### config.mk
export PLATFORM = asap7
export DESIGN_NAME = pipe_ctrl
export DESIGN_NICKNAME = d
export VERILOG_FILES = /design/src/rtl/pipe_ctrl_pkg.sv /design/src/rtl/load_use_detect.sv /design/src/rtl/pipe_ctrl.sv
export SDC_FILE = /design/constraint.sdc
export NUM_CORES = 1
export LEC_CHECK = 0
export ABC_AREA = 1
export BUFFER_PORTS_ARGS = -buffer_cell BUFx4_ASAP7_75t_R
export CAP_MARGIN = 10
export CORE_ASPECT_RATIO = 0.9
export CORE_MARGIN = 0.5
export CORE_UTILIZATION = 40
export CORNER = BC
export CTS_BUF_LIST = BUFx16f_ASAP7_75t_R
export CTS_CLUSTER_SIZE = 20
export DETAILED_ROUTE_END_ITERATION = 8
export PLACE_DENSITY = 0.89
export SLEW_MARGIN = 20
export SYNTH_ARGS = -nofsm -noshare
export SYNTH_HDL_FRONTEND = slang
export SYNTH_HIERARCHICAL = 1
export SYNTH_MINIMUM_KEEP_SIZE = 0
export SYNTH_SLANG_ARGS = --single-unit
### constraint.sdc
# times in ps, capacitances in fF
create_clock -name clk -period 120 [get_ports clk]
set_input_delay 6 -clock clk [delete_from_list [all_inputs] [get_ports clk]]
set_output_delay 6 -clock clk [all_outputs]
set_load 2 [all_outputs]
### src/rtl/pipe_ctrl_pkg.sv
// pipe_ctrl_pkg: sequencer state encoding and opcode constants shared with the EX stage
package pipe_ctrl_pkg;

    typedef enum logic [1:0] {
        RUN,
        FLUSH,
        MEMWAIT
    } pipe_state_t;

    localparam logic [6:0] OP_LOAD   = 7'b0000011;
    localparam logic [6:0] OP_STORE  = 7'b0100011;
    localparam logic [6:0] OP_BRANCH = 7'b1100011;
    localparam logic [6:0] OP_JAL    = 7'b1101111;
    localparam logic [6:0] OP_JALR   = 7'b1100111;

endpackage

### src/rtl/load_use_detect.sv
// load_use_detect: flags an ID instruction reading the destination of a load sitting in EX
module load_use_detect
    import pipe_ctrl_pkg::*;
#(
    parameter int rsWidth     = 5,
    parameter int opcodeWidth = 7
) (
    input  logic [rsWidth-1:0]     idRs1,
    input  logic [rsWidth-1:0]     idRs2,
    input  logic                   idUsesRs1,
    input  logic                   idUsesRs2,
    input  logic [opcodeWidth-1:0] exOpcode,
    input  logic [rsWidth-1:0]     exRd,
    output logic                   hazard
);

    // x0 is never a real producer, so it cannot create a hazard
    assign hazard = (exOpcode == opcodeWidth'(OP_LOAD)) && (exRd != '0) &&
                    ((idUsesRs1 && idRs1 == exRd) || (idUsesRs2 && idRs2 == exRd));

endmodule

### src/rtl/pipe_ctrl.sv
// pipe_ctrl: load-use bubble, redirect squash window and memBusy freeze with watchdog
// Optional PIPE_CTRL_PERF_EN adds the stallCycles / flushCount performance counters.
module pipe_ctrl
    import pipe_ctrl_pkg::*;
#(
    parameter int rsWidth     = 5,
    parameter int opcodeWidth = 7,
    parameter int flushCycles = 2,
    parameter int memTimeout  = 64
) (
    input  logic                   clk,
    input  logic                   rstN,
    input  logic [rsWidth-1:0]     idRs1,
    input  logic [rsWidth-1:0]     idRs2,
    input  logic                   idUsesRs1,
    input  logic                   idUsesRs2,
    input  logic [opcodeWidth-1:0] exOpcode,
    input  logic [rsWidth-1:0]     exRd,
    input  logic                   exFlush,
    input  logic                   memBusy,
    output logic                   holdFrontEnd,
    output logic                   holdEx,
    output logic                   stallStart,
    output logic                   squash,
    output logic                   memError,
    output logic [31:0]            stallCycles,
    output logic [31:0]            flushCount
);

    localparam int FW = $clog2(flushCycles + 1);
    localparam int MW = $clog2(memTimeout + 1);

    pipe_state_t   state;
    logic [FW-1:0] flush_cnt;
    logic [MW-1:0] mem_cnt;
    logic          err_sticky;
    logic          hazard;
    logic          in_flush;
    logic          err_now;

    load_use_detect #(
        .rsWidth    (rsWidth),
        .opcodeWidth(opcodeWidth)
    ) u_detect (
        .idRs1    (idRs1),
        .idRs2    (idRs2),
        .idUsesRs1(idUsesRs1),
        .idUsesRs2(idUsesRs2),
        .exOpcode (exOpcode),
        .exRd     (exRd),
        .hazard   (hazard)
    );

    // Mealy decode; MEMWAIT without memBusy behaves exactly like RUN, and reset forces all controls low
    always_comb begin
        in_flush     = state == FLUSH;
        err_now      = memBusy && mem_cnt == MW'(memTimeout - 1);
        holdEx       = rstN && memBusy;
        holdFrontEnd = rstN && (memBusy || (!in_flush && !exFlush && hazard));
        stallStart   = rstN && !memBusy && (in_flush || exFlush || hazard);
        squash       = rstN && (in_flush || (!memBusy && exFlush));
        memError     = rstN && (err_sticky || err_now);
    end

    // Sequencer: memBusy freezes everything, FLUSH ignores wrong-path redirects, RUN accepts them
    always_ff @(posedge clk or negedge rstN) begin
        if (!rstN) begin
            state      <= RUN;
            flush_cnt  <= '0;
            mem_cnt    <= '0;
            err_sticky <= 1'b0;
        end else begin
            if (err_now) err_sticky <= 1'b1;
            mem_cnt <= !memBusy ? '0 : (mem_cnt == MW'(memTimeout)) ? mem_cnt : mem_cnt + 1'b1;
            if (memBusy) begin
                if (state == RUN) state <= MEMWAIT;
            end else if (in_flush) begin
                flush_cnt <= flush_cnt - 1'b1;
                if (flush_cnt <= FW'(1)) state <= RUN;
            end else if (exFlush && flushCycles > 1) begin
                state     <= FLUSH;
                flush_cnt <= FW'(flushCycles - 1);
            end else begin
                state <= RUN;
            end
        end
    end

`ifdef PIPE_CTRL_PERF_EN
    // Count stalled cycles and accepted redirects (each opens one squash window)
    always_ff @(posedge clk or negedge rstN) begin
        if (!rstN) begin
            stallCycles <= '0;
            flushCount  <= '0;
        end else begin
            if (holdFrontEnd || stallStart) stallCycles <= stallCycles + 32'd1;
            if (!memBusy && !in_flush && exFlush) flushCount <= flushCount + 32'd1;
        end
    end
`else
    assign stallCycles = '0;
    assign flushCount  = '0;
`endif

endmodule

==> flow_summary.json, run 1 <==
{
  "initial_core_util_pct": 42.33,
  "drtIter0Drc": 5,
  "grt_pass1_wl_um": 544,
  "routed_wl_um": 326,
  "firstDrtPassIters": 2,
  "dp_hpwl_um": 291.1,
  "route.m4.wl_um": 35,
  "maxCapViolCount": 0,
  "drc_errors": 0,
  "diodes": 0,
  "final_hold_viol_count": 0,
  "overflow": 0,
  "grt_max_degree": 13,
  "die_area_sq_um": 61.96,
  "wl_m3_um": 149,
  "dp_cells": 271,
  "die_h_um": 7.518,
  "final.setup.worst_slack_ps": -34.10,
  "ir_drop_v": 0.01322,
  "fmax_ghz": 6.489,
  "skew_ps": 0.9722,
  "endpoint_kind": "output port",
  "ys_types": 25,
  "synth_seq_area_share_pct": 24.09,
  "hold_slack_ps": 3.265,
  "synth_area_leaders": "BUFx2 25%, DFFASRHQNx1 24%, NOR2x1 9.3%, XOR2x1 9.3%, NAND2x1 3.7%",
  "final_common_cell": "TIELOx1",
  "syn_area_sq_um": 18.88,
  "layout-drive-gt1-share_pct": 35.44,
  "p_per_area_mw_per_mm2": 33100,
  "tritoncts": "done",
  "via_per_inst": 4.534,
  "cts_root_buf": "BUFx16f",
  "stdcell_area_sq_um": 25.44,
  "vias": 1283,
  "min_period_ps": 154.1,
  "clk_pin_slew_ps": 7,
  "wl_m2_um": 96,
  "setup_viol": 14,
  "synth_seq_cells": 12,
  "place_congestion": 0.5082,
  "syn_inst": 168,
  "clock-sinks": 12,
  "fin_cells": 283,
  "setup_tns_ps": -207.9,
  "violations": "negative setup slack",
  "status": "finished with violations",
  "async_reset_ff_share_pct": 100.0,
  "grt_setup_unrepaired": "true",
  "synth_area_leader_cell": "BUFx2",
  "tightest_slew_ps": 33.68,
  "hold_class": "in2reg",
  "path_max_fanout": 2,
  "ios": 97,
  "core_area_sq_um": 44.60,
  "crit_required_ps": 114,
  "nNetsFinal": 266,
  "synth_warnings": 33,
  "area_growth_pct": 34.75,
  "grt_pass1_vias": 1424,
  "utilization_pct": 57.04,
  "h-tree-depth": 1,
  "io_buffers": 32,
  "drv_slew": 0,
  "ys.flop_type": "DFFASRHQNx1",
  "die_w_um": 8.242,
  "relSlewSlack_pct": 89.47,
  "timing.final.crit_share_pct": 128.4,
  "synth_top_area_share_pct": 24.71,
  "cts_buffers": 3,
  "critPathArrivalTime_ps": 148,
  "grt_use_total_pct": 6.987,
  "start_kind": "flip-flop",
  "syn_area_per_cell_sq_um": 0.1124,
  "power_uw": 842.2,
  "cts.path.max_buffers": 2,
  "postRouteAntennaNets": 0,
  "insertion_delay_ps": 28,
  "crit_type": "reg2out",
  "post-place-ws_ps": -12.95,
  "mostFrequentLayoutCells": "64 x TIELOx1, 28 x BUFx4, 22 x BUFx3",
  "num_rows": 23,
  "wl_per_cell_um": 1.152,
  "dpl_cell_area_sq_um": 23.44,
  "power_leakage_nw": 14.14
}
cells by family (layout without fill, tap and decap cells):
group,count (synthesis),in the layout,share of synthesized area [%]
buf+inv,77,72,28.49
compound gates,16,16,9.421
other cells,2,76,0.4633
flops,12,12,24.09
simple gates,49,49,26.56
xor+xnor,12,12,10.97
power by group:
| group | total, mW | internal (mW) | switching, mW | leakage [nW] |
|---|---|---|---|---|
| Clock | 0.306 | 0.230 | 0.0762 | 1.01 |
| Sequential | 0.162 | 0.143 | 0.0187 | 1.31 |
| Combinational | 0.374 | 0.184 | 0.190 | 11.8 |
synthesized netlist by cell type (2+ instances only):
cell and count:
AND2x2 5, INVx1 11, DFFASRHQNx1 12, NOR2x1 20, NAND3x1 3, AO21x1 3, NAND2x1 8, OA21x2 2
AOI21x1 4, OAI21x1 6, NOR2x2 4, NAND2x2 2, XOR2x2 2, XOR2x1 10, NOR3x1 2, BUFx2 64
OR2x2 2
timing repair:
item,4_1_cts,5_1_grt
hold buffers,1,0
cloned,0,0
endpoints found under the setup margin,14,15
resized for setup,11,0
setup buffers,7,4
hold endpoints to repair,12,0
pin swaps,17,9
layer usage:
layer	global-route usage, %	share of wire (%)	up-vias
M4	3.032	11	60
M5	5.730	13	0
M6	0	0	0
M1	-	-	498
M7	0	0	-
M3	13.66	46	112
M2	12.14	29	613
critical path: stages, from the launching register on:
cell and delay (ps):
DFFASRHQNx1 47, NOR2x2 14, NAND2x2 14, NOR2x2 11
NAND2x2 9, AOI21x1 8, BUFx4f 15
registers in the layout, indices dropped and copies added, names as in the netlist:
| register | cells |
|---|---|
| flush_cnt | 2 |
| err_sticky | 1 |
| mem_cnt | 7 |
| state | 2 |
worst paths after layout:
path / slack, ps / endpoint / depth (start not counted) / start
max: -34 / memError / 6 / mem_cnt[1]
min reg2reg: 40 / err_sticky / 1 / err_sticky
min: 3 / mem_cnt[1] / 2 / memBusy
max in group asynchronous: 101 / flush_cnt[1] / 3 / rstN
max reg2reg: -18 / flush_cnt[1] / 6 / state[0]
min in group asynchronous: 8 / mem_cnt[5] / 3 / rstN
layout make-up:
type	count	area, sq um
multi-input combinational	77	9.113
sequential	12	4.549
fill	240	19.16
inverter	12	0.5978
tap	46	1.341
clock buffer	3	0.9623
tie	76	3.324
clock inverter	1	0.05832
timing repair buffer	56	5.497
No activity file was read; power rests on OpenSTA's default activity.
==> inputs of run 2 (changes only) <==
--- a/config.mk
+++ b/config.mk
@@ -15,7 +15,7 @@
 export CTS_BUF_LIST = BUFx16f_ASAP7_75t_R
 export CTS_CLUSTER_SIZE = 20
 export DETAILED_ROUTE_END_ITERATION = 8
-export PLACE_DENSITY = 0.89
+export PLACE_DENSITY_LB_ADDON = 0.1
 export SLEW_MARGIN = 20
 export SYNTH_ARGS = -nofsm -noshare
 export SYNTH_HDL_FRONTEND = slang
==> run 2 against run 1 <==
  * The run still ends with negative setup slack unresolved
  * Fmax decreased by 1.0%
  * Clock power decreased by 4%
  * Total power increased by 1.1%
  * Non-clock buffer count unchanged
  * Worst hold slack got worse by 0.26 ps
  * Routed wire length decreased by 5.2%
  * Largest cell class unchanged
==> flow_summary.json, run 2 (synthesis results as in run 1) <==
{
  "status": "finished with violations",
  "violations": "negative setup slack",
  "maxCapViolCount": 0,
  "cts.path.max_buffers": 2,
  "post-place-ws_ps": -12.48,
  "p_per_area_mw_per_mm2": 33260,
  "mostFrequentLayoutCells": "64 x TIELOx1, 28 x BUFx4, 18 x BUFx3",
  "num_rows": 23,
  "grt_pass1_vias": 1361,
  "drv_slew": 0,
  "fmax_ghz": 6.423,
  "min_period_ps": 155.7,
  "drc_errors": 0,
  "insertion_delay_ps": 27,
  "crit_required_ps": 114,
  "final_hold_viol_count": 0,
  "cts_buffers": 3,
  "h-tree-depth": 1,
  "clk_pin_slew_ps": 6,
  "diodes": 0,
  "crit_start": "mem_cnt[1]",
  "place_congestion": 0.5114,
  "critPathArrivalTime_ps": 150,
  "via_per_inst": 4.454,
  "tritoncts": "done",
  "relSlewSlack_pct": 89.49,
  "postRouteAntennaNets": 0,
  "reg2reg_slack_ps": -22,
  "die_w_um": 8.242,
  "route.m4.wl_um": 28,
  "drtIter0Drc": 3,
  "endpoint_kind": "output port",
  "cts_root_buf": "BUFx16f",
  "dp_hpwl_um": 276.2,
  "ir_drop_v": 0.01223,
  "clock-sinks": 12,
  "fin_cells": 282,
  "layout-drive-gt1-share_pct": 35.59,
  "nNetsFinal": 266,
  "wl_m2_um": 104,
  "start_kind": "flip-flop",
  "top_regs": "mem_cnt: 7 flops, flush_cnt: 2 flops, state: 2 flops",
  "grt_setup_unrepaired": "true",
  "firstDrtPassIters": 2,
  "top_register": "mem_cnt",
  "grt_pass1_wl_um": 499,
  "power_leakage_nw": 14.49,
  "final_common_cell": "TIELOx1",
  "tightest_slew_ps": 33.64,
  "grt_max_degree": 11,
  "overflow": 0,
  "skew_ps": 0.7383,
  "r2r-start": "mem_cnt[0]",
  "hold_class": "in2async",
  "setup_viol": 12,
  "r2r_end": "mem_cnt[5]",
  "final.setup.worst_slack_ps": -35.68,
  "routed_wl_um": 309,
  "io_buffers": 32,
  "path_max_fanout": 3,
  "initial_core_util_pct": 42.33,
  "ios": 97,
  "area_growth_pct": 35.60,
  "hold_slack_ps": 3.005,
  "wl_per_cell_um": 1.096,
  "crit_type": "reg2out",
  "wl_m3_um": 142,
  "die_h_um": 7.518,
  "grt_use_total_pct": 6.217,
  "timing.final.crit_share_pct": 129.7,
  "largest_reg_flops": 7,
  "die_area_sq_um": 61.96,
  "vias": 1256,
  "core_area_sq_um": 44.60,
  "worstRegToRegCells": 7,
  "dp_cells": 271
}
==> run 2: cell types whose count changed in the layout (fill, tap and decap cells not counted) <==
| cell | change |
|---|---|
| AO21x1 | +1 |
| INVx1 | -1 |
| BUFx3 | -4 |
| NAND2x2 | +1 |
| BUFx2 | +1 |
| NAND2x1 | -1 |
| BUFx6f | +3 |
| AO21x2 | -1 |
==> run 2: worst max path at each step <==
stage                  to  slack, ps  depth (start not counted)
2_1_floorplan  mem_cnt[3]         -5                          5
3_3_place_gp   stallStart        -12                          8
3_5_place_dp   stallStart        -12                          8
4_1_cts          memError        -36                          6
5_1_grt          memError        -41                          6
6_report         memError        -36                          6
==> run 2: layer usage <==
metal | track usage, % | vias to the layer above | part of all wire, %
M7 | 0 | - | 0
M2 | 12.18 | 588 | 34
M3 | 12.58 | 118 | 46
M4 | 2.224 | 50 | 9.1
M1 | - | 500 | -
M6 | 0 | 0 | 0
M5 | 3.494 | 0 | 11
==> run 2: area by class of cell <==
class                      count  area, sq um
multi-input combinational     77        9.156
clock buffer                   3       0.9623
timing repair buffer          56        5.657
inverter                      12       0.6124
tap                           46        1.341
sequential                    12        4.549
tie                           76        3.324
fill                         249        19.00
==> run 2: through the flow <==
step | power, mW | utilization, % | TNS, ps | instance area, sq um
after detailed placement | 0.4741 | 52.44 | -98.92 | 23.39
after CTS | 0.8247 | 56.85 | -204.6 | 25.35
after global placement | 0.4716 | 52.44 | -84.69 | 23.39
after global routing | 0.8760 | 57.40 | -257.2 | 25.60
after floorplan | 0.4051 | - | -17.42 | 22.13
final | 0.8517 | 57.40 | -206.6 | 25.60
==> run 2: repair_timing <==
item,4_1_cts,5_1_grt
resized for setup,11,7
endpoints found under the hold margin,12,0
setup endpoints to repair,13,15
setup buffers,9,3
pin swaps,15,13
hold buffers,2,0
==> run 2: critical path, stage by stage, from the launching register on <==
cell	delay, ps
DFFASRHQNx1	46
NOR2x2	16
NAND2x2	15
NOR2x2	11
NAND2x2	9
AOI21x1	8
BUFx4f	15
==> run 2: power by group <==
part	switching, mW	internal (mW)	total [mW]
Clock	0.0652	0.227	0.293
Sequential	0.0192	0.144	0.163
Combinational	0.196	0.200	0.396
Total	0.281	0.571	0.852
==> inputs of run 3 (changes only) <==
--- a/config.mk
+++ b/config.mk
@@ -8,9 +8,10 @@
 export ABC_AREA = 1
 export BUFFER_PORTS_ARGS = -buffer_cell BUFx4_ASAP7_75t_R
 export CAP_MARGIN = 10
+export CELL_PAD_IN_SITES_DETAIL_PLACEMENT = 1
+export CELL_PAD_IN_SITES_GLOBAL_PLACEMENT = 2
 export CORE_ASPECT_RATIO = 0.9
-export CORE_MARGIN = 0.5
-export CORE_UTILIZATION = 40
+export CORE_UTILIZATION = 22
 export CORNER = BC
 export CTS_BUF_LIST = BUFx16f_ASAP7_75t_R
 export CTS_CLUSTER_SIZE = 20
==> run 3 against run 2 <==
  * Global-route usage fell by 2.1 points
  * Flip-flop and latch count did not move
  * The run still ends with negative setup slack unresolved
  * Final cell count rose by 6.7%
  * Count of clock-buffer cells in the layout did not move
  * Combinational power barely moved
  * Utilization fell by 26 points
  * Non-clock buffer count rose by 1
  * Highest routed layer unchanged
==> flow_summary.json, run 3 (synthesis results as in run 1) <==
{
  "power_leakage_nw": 14.33,
  "io_buffers": 32,
  "path_max_fanout": 3,
  "vias": 1241,
  "largest_reg_flops": 7,
  "min_period_ps": 153.1,
  "tightest_slew_ps": 34.71,
  "slowest_delay_ps": 41,
  "wl_per_cell_um": 1.349,
  "post-place-ws_ps": -15.84,
  "final_common_cell": "TIELOx1",
  "die_h_um": 10.79,
  "relSlewSlack_pct": 89.15,
  "path_common_cell": "NOR2x1",
  "grt_pass1_wl_um": 654,
  "h-tree-depth": 1,
  "setup_viol": 14,
  "cp_cell_sequence": "INVx1 > NOR2x1 > NOR2x1 > NOR2x1 > OA21x2 > BUFx6f",
  "core_area_sq_um": 83.98,
  "clock-sinks": 12,
  "p_per_area_mw_per_mm2": 32700,
  "grt_pass1_vias": 1505,
  "ir_drop_v": 0.007456,
  "drtIter0Drc": 19,
  "nNetsFinal": 267,
  "ios": 97,
  "fmax_ghz": 6.534,
  "final_hold_viol_count": 0,
  "setup_tns_ps": -210.7,
  "skew_ps": 0.8760,
  "hold_class": "in2reg",
  "diodes": 0,
  "overflow": 0,
  "fill_cells": 528,
  "grt_use_total_pct": 4.107,
  "place_congestion": 0.5238,
  "stdcell_area_sq_um": 26.16,
  "top_register": "mem_cnt",
  "top_regs": "mem_cnt: 7 flops, flush_cnt: 2 flops, state: 2 flops",
  "critPathArrivalTime_ps": 147,
  "layout-drive-gt1-share_pct": 35.86,
  "die_area_sq_um": 126.9,
  "via_per_inst": 4.123,
  "crit_required_ps": 114,
  "violations": "negative setup slack",
  "dpl_cell_area_sq_um": 24.12,
  "start_kind": "flip-flop",
  "firstDrtPassIters": 2,
  "postRouteAntennaNets": 0,
  "timing.final.crit_share_pct": 127.5,
  "maxCapViolCount": 0,
  "endpoint_kind": "output port",
  "insertion_delay_ps": 27,
  "final.setup.worst_slack_ps": -33.06,
  "routed_wl_um": 406,
  "area_growth_pct": 38.53,
  "drv_slew": 0,
  "dp_hpwl_um": 375.8,
  "grt_setup_unrepaired": "true",
  "grt_max_degree": 10,
  "die_w_um": 11.77,
  "cts_root_buf": "BUFx16f",
  "cts_buffers": 3,
  "cts.path.max_buffers": 2,
  "clk_pin_slew_ps": 6,
  "status": "finished with violations",
  "crit_type": "reg2out",
  "tritoncts": "done",
  "drc_errors": 0,
  "crit_slowest_cell": "DFFASRHQNx1",
  "initial_core_util_pct": 22.48,
  "fin_cells": 301,
  "dp_cells": 292,
  "mostFrequentLayoutCells": "64 x TIELOx1, 28 x BUFx4, 20 x BUFx3",
  "num_rows": 32
}
## run 3: cell types whose count changed in the layout (fill, tap and decap cells not counted)
cell | before | now
INVx2 | 3 | 2
INVx1 | 8 | 9
AO21x2 | 0 | 1
BUFx3 | 18 | 20
AO21x1 | 3 | 2
BUFx6f | 5 | 4
## run 3: metal layers
metal	track usage [%]	wire, um	up-vias
M1	-	-	497
M2	6.730	128	590
M3	7.640	168	106
M4	3.311	58	48
M5	2.775	50	0
M6	0	0	0
M7	0	0	-
## run 3: area by class of cell
| type | instances | area [sq um] | share of cell area, % |
|---|---|---|---|
| Multi-Input combinational cell | 77 | 9.171 | 35.06 |
| Inverter | 12 | 0.5978 | 2.285 |
| Tap cell | 64 | 1.866 | 7.135 |
| Clock buffer | 3 | 0.9623 | 3.679 |
| Tie cell | 76 | 3.324 | 12.71 |
| Sequential cell | 12 | 4.549 | 17.39 |
| Timing Repair Buffer | 57 | 5.686 | 21.74 |
## run 3: timing repair
item,4_1_cts,5_1_grt
setup buffers,5,1
endpoints found under the hold margin,12,0
hold buffers,2,0
pin swaps,16,11
gates resized for setup,15,1
setup endpoints to repair,15,15
## run 3: through the flow
step	util (%)	total power, mW	hold slack [ps]
after CTS	31.30	0.8618	4.163
after floorplan	-	0.4051	-10.90
after global routing	31.15	0.8884	4.997
after detailed placement	28.72	0.4948	13.70
after global placement	28.72	0.4899	13.13
final	31.15	0.8553	5.148
## run 3: critical path, delay by kind of cell (launching register included)
| family | cells | cell delay, ps |
|---|---|---|
| AOI/OAI and AO/OA | 1 | 18 |
| and+or+nand+nor | 3 | 36 |
| buffers and inverters | 2 | 23 |
| DFF | 1 | 41 |
## run 3: final timing paths
check / startpoint / endpoint / slack (ps) / depth (start not counted)
min in group asynchronous: rstN / err_sticky / 5 / 3
max in group asynchronous: rstN / flush_cnt[0] / 101 / 3
worst max-delay path: state[1] / stallStart / -33 / 6
worst max register to register: state[0] / flush_cnt[1] / -19 / 6
worst min-delay path: memBusy / mem_cnt[1] / 5 / 2
worst min register to register: err_sticky / err_sticky / 41 / 1
## run 3: report_power, final
group / internal, mW / switching (mW) / leakage, nW
Sequential: 0.144 / 0.0179 / 1.31
Combinational: 0.200 / 0.199 / 12.0
Clock: 0.227 / 0.0680 / 0.978
Total: 0.570 / 0.285 / 14.3
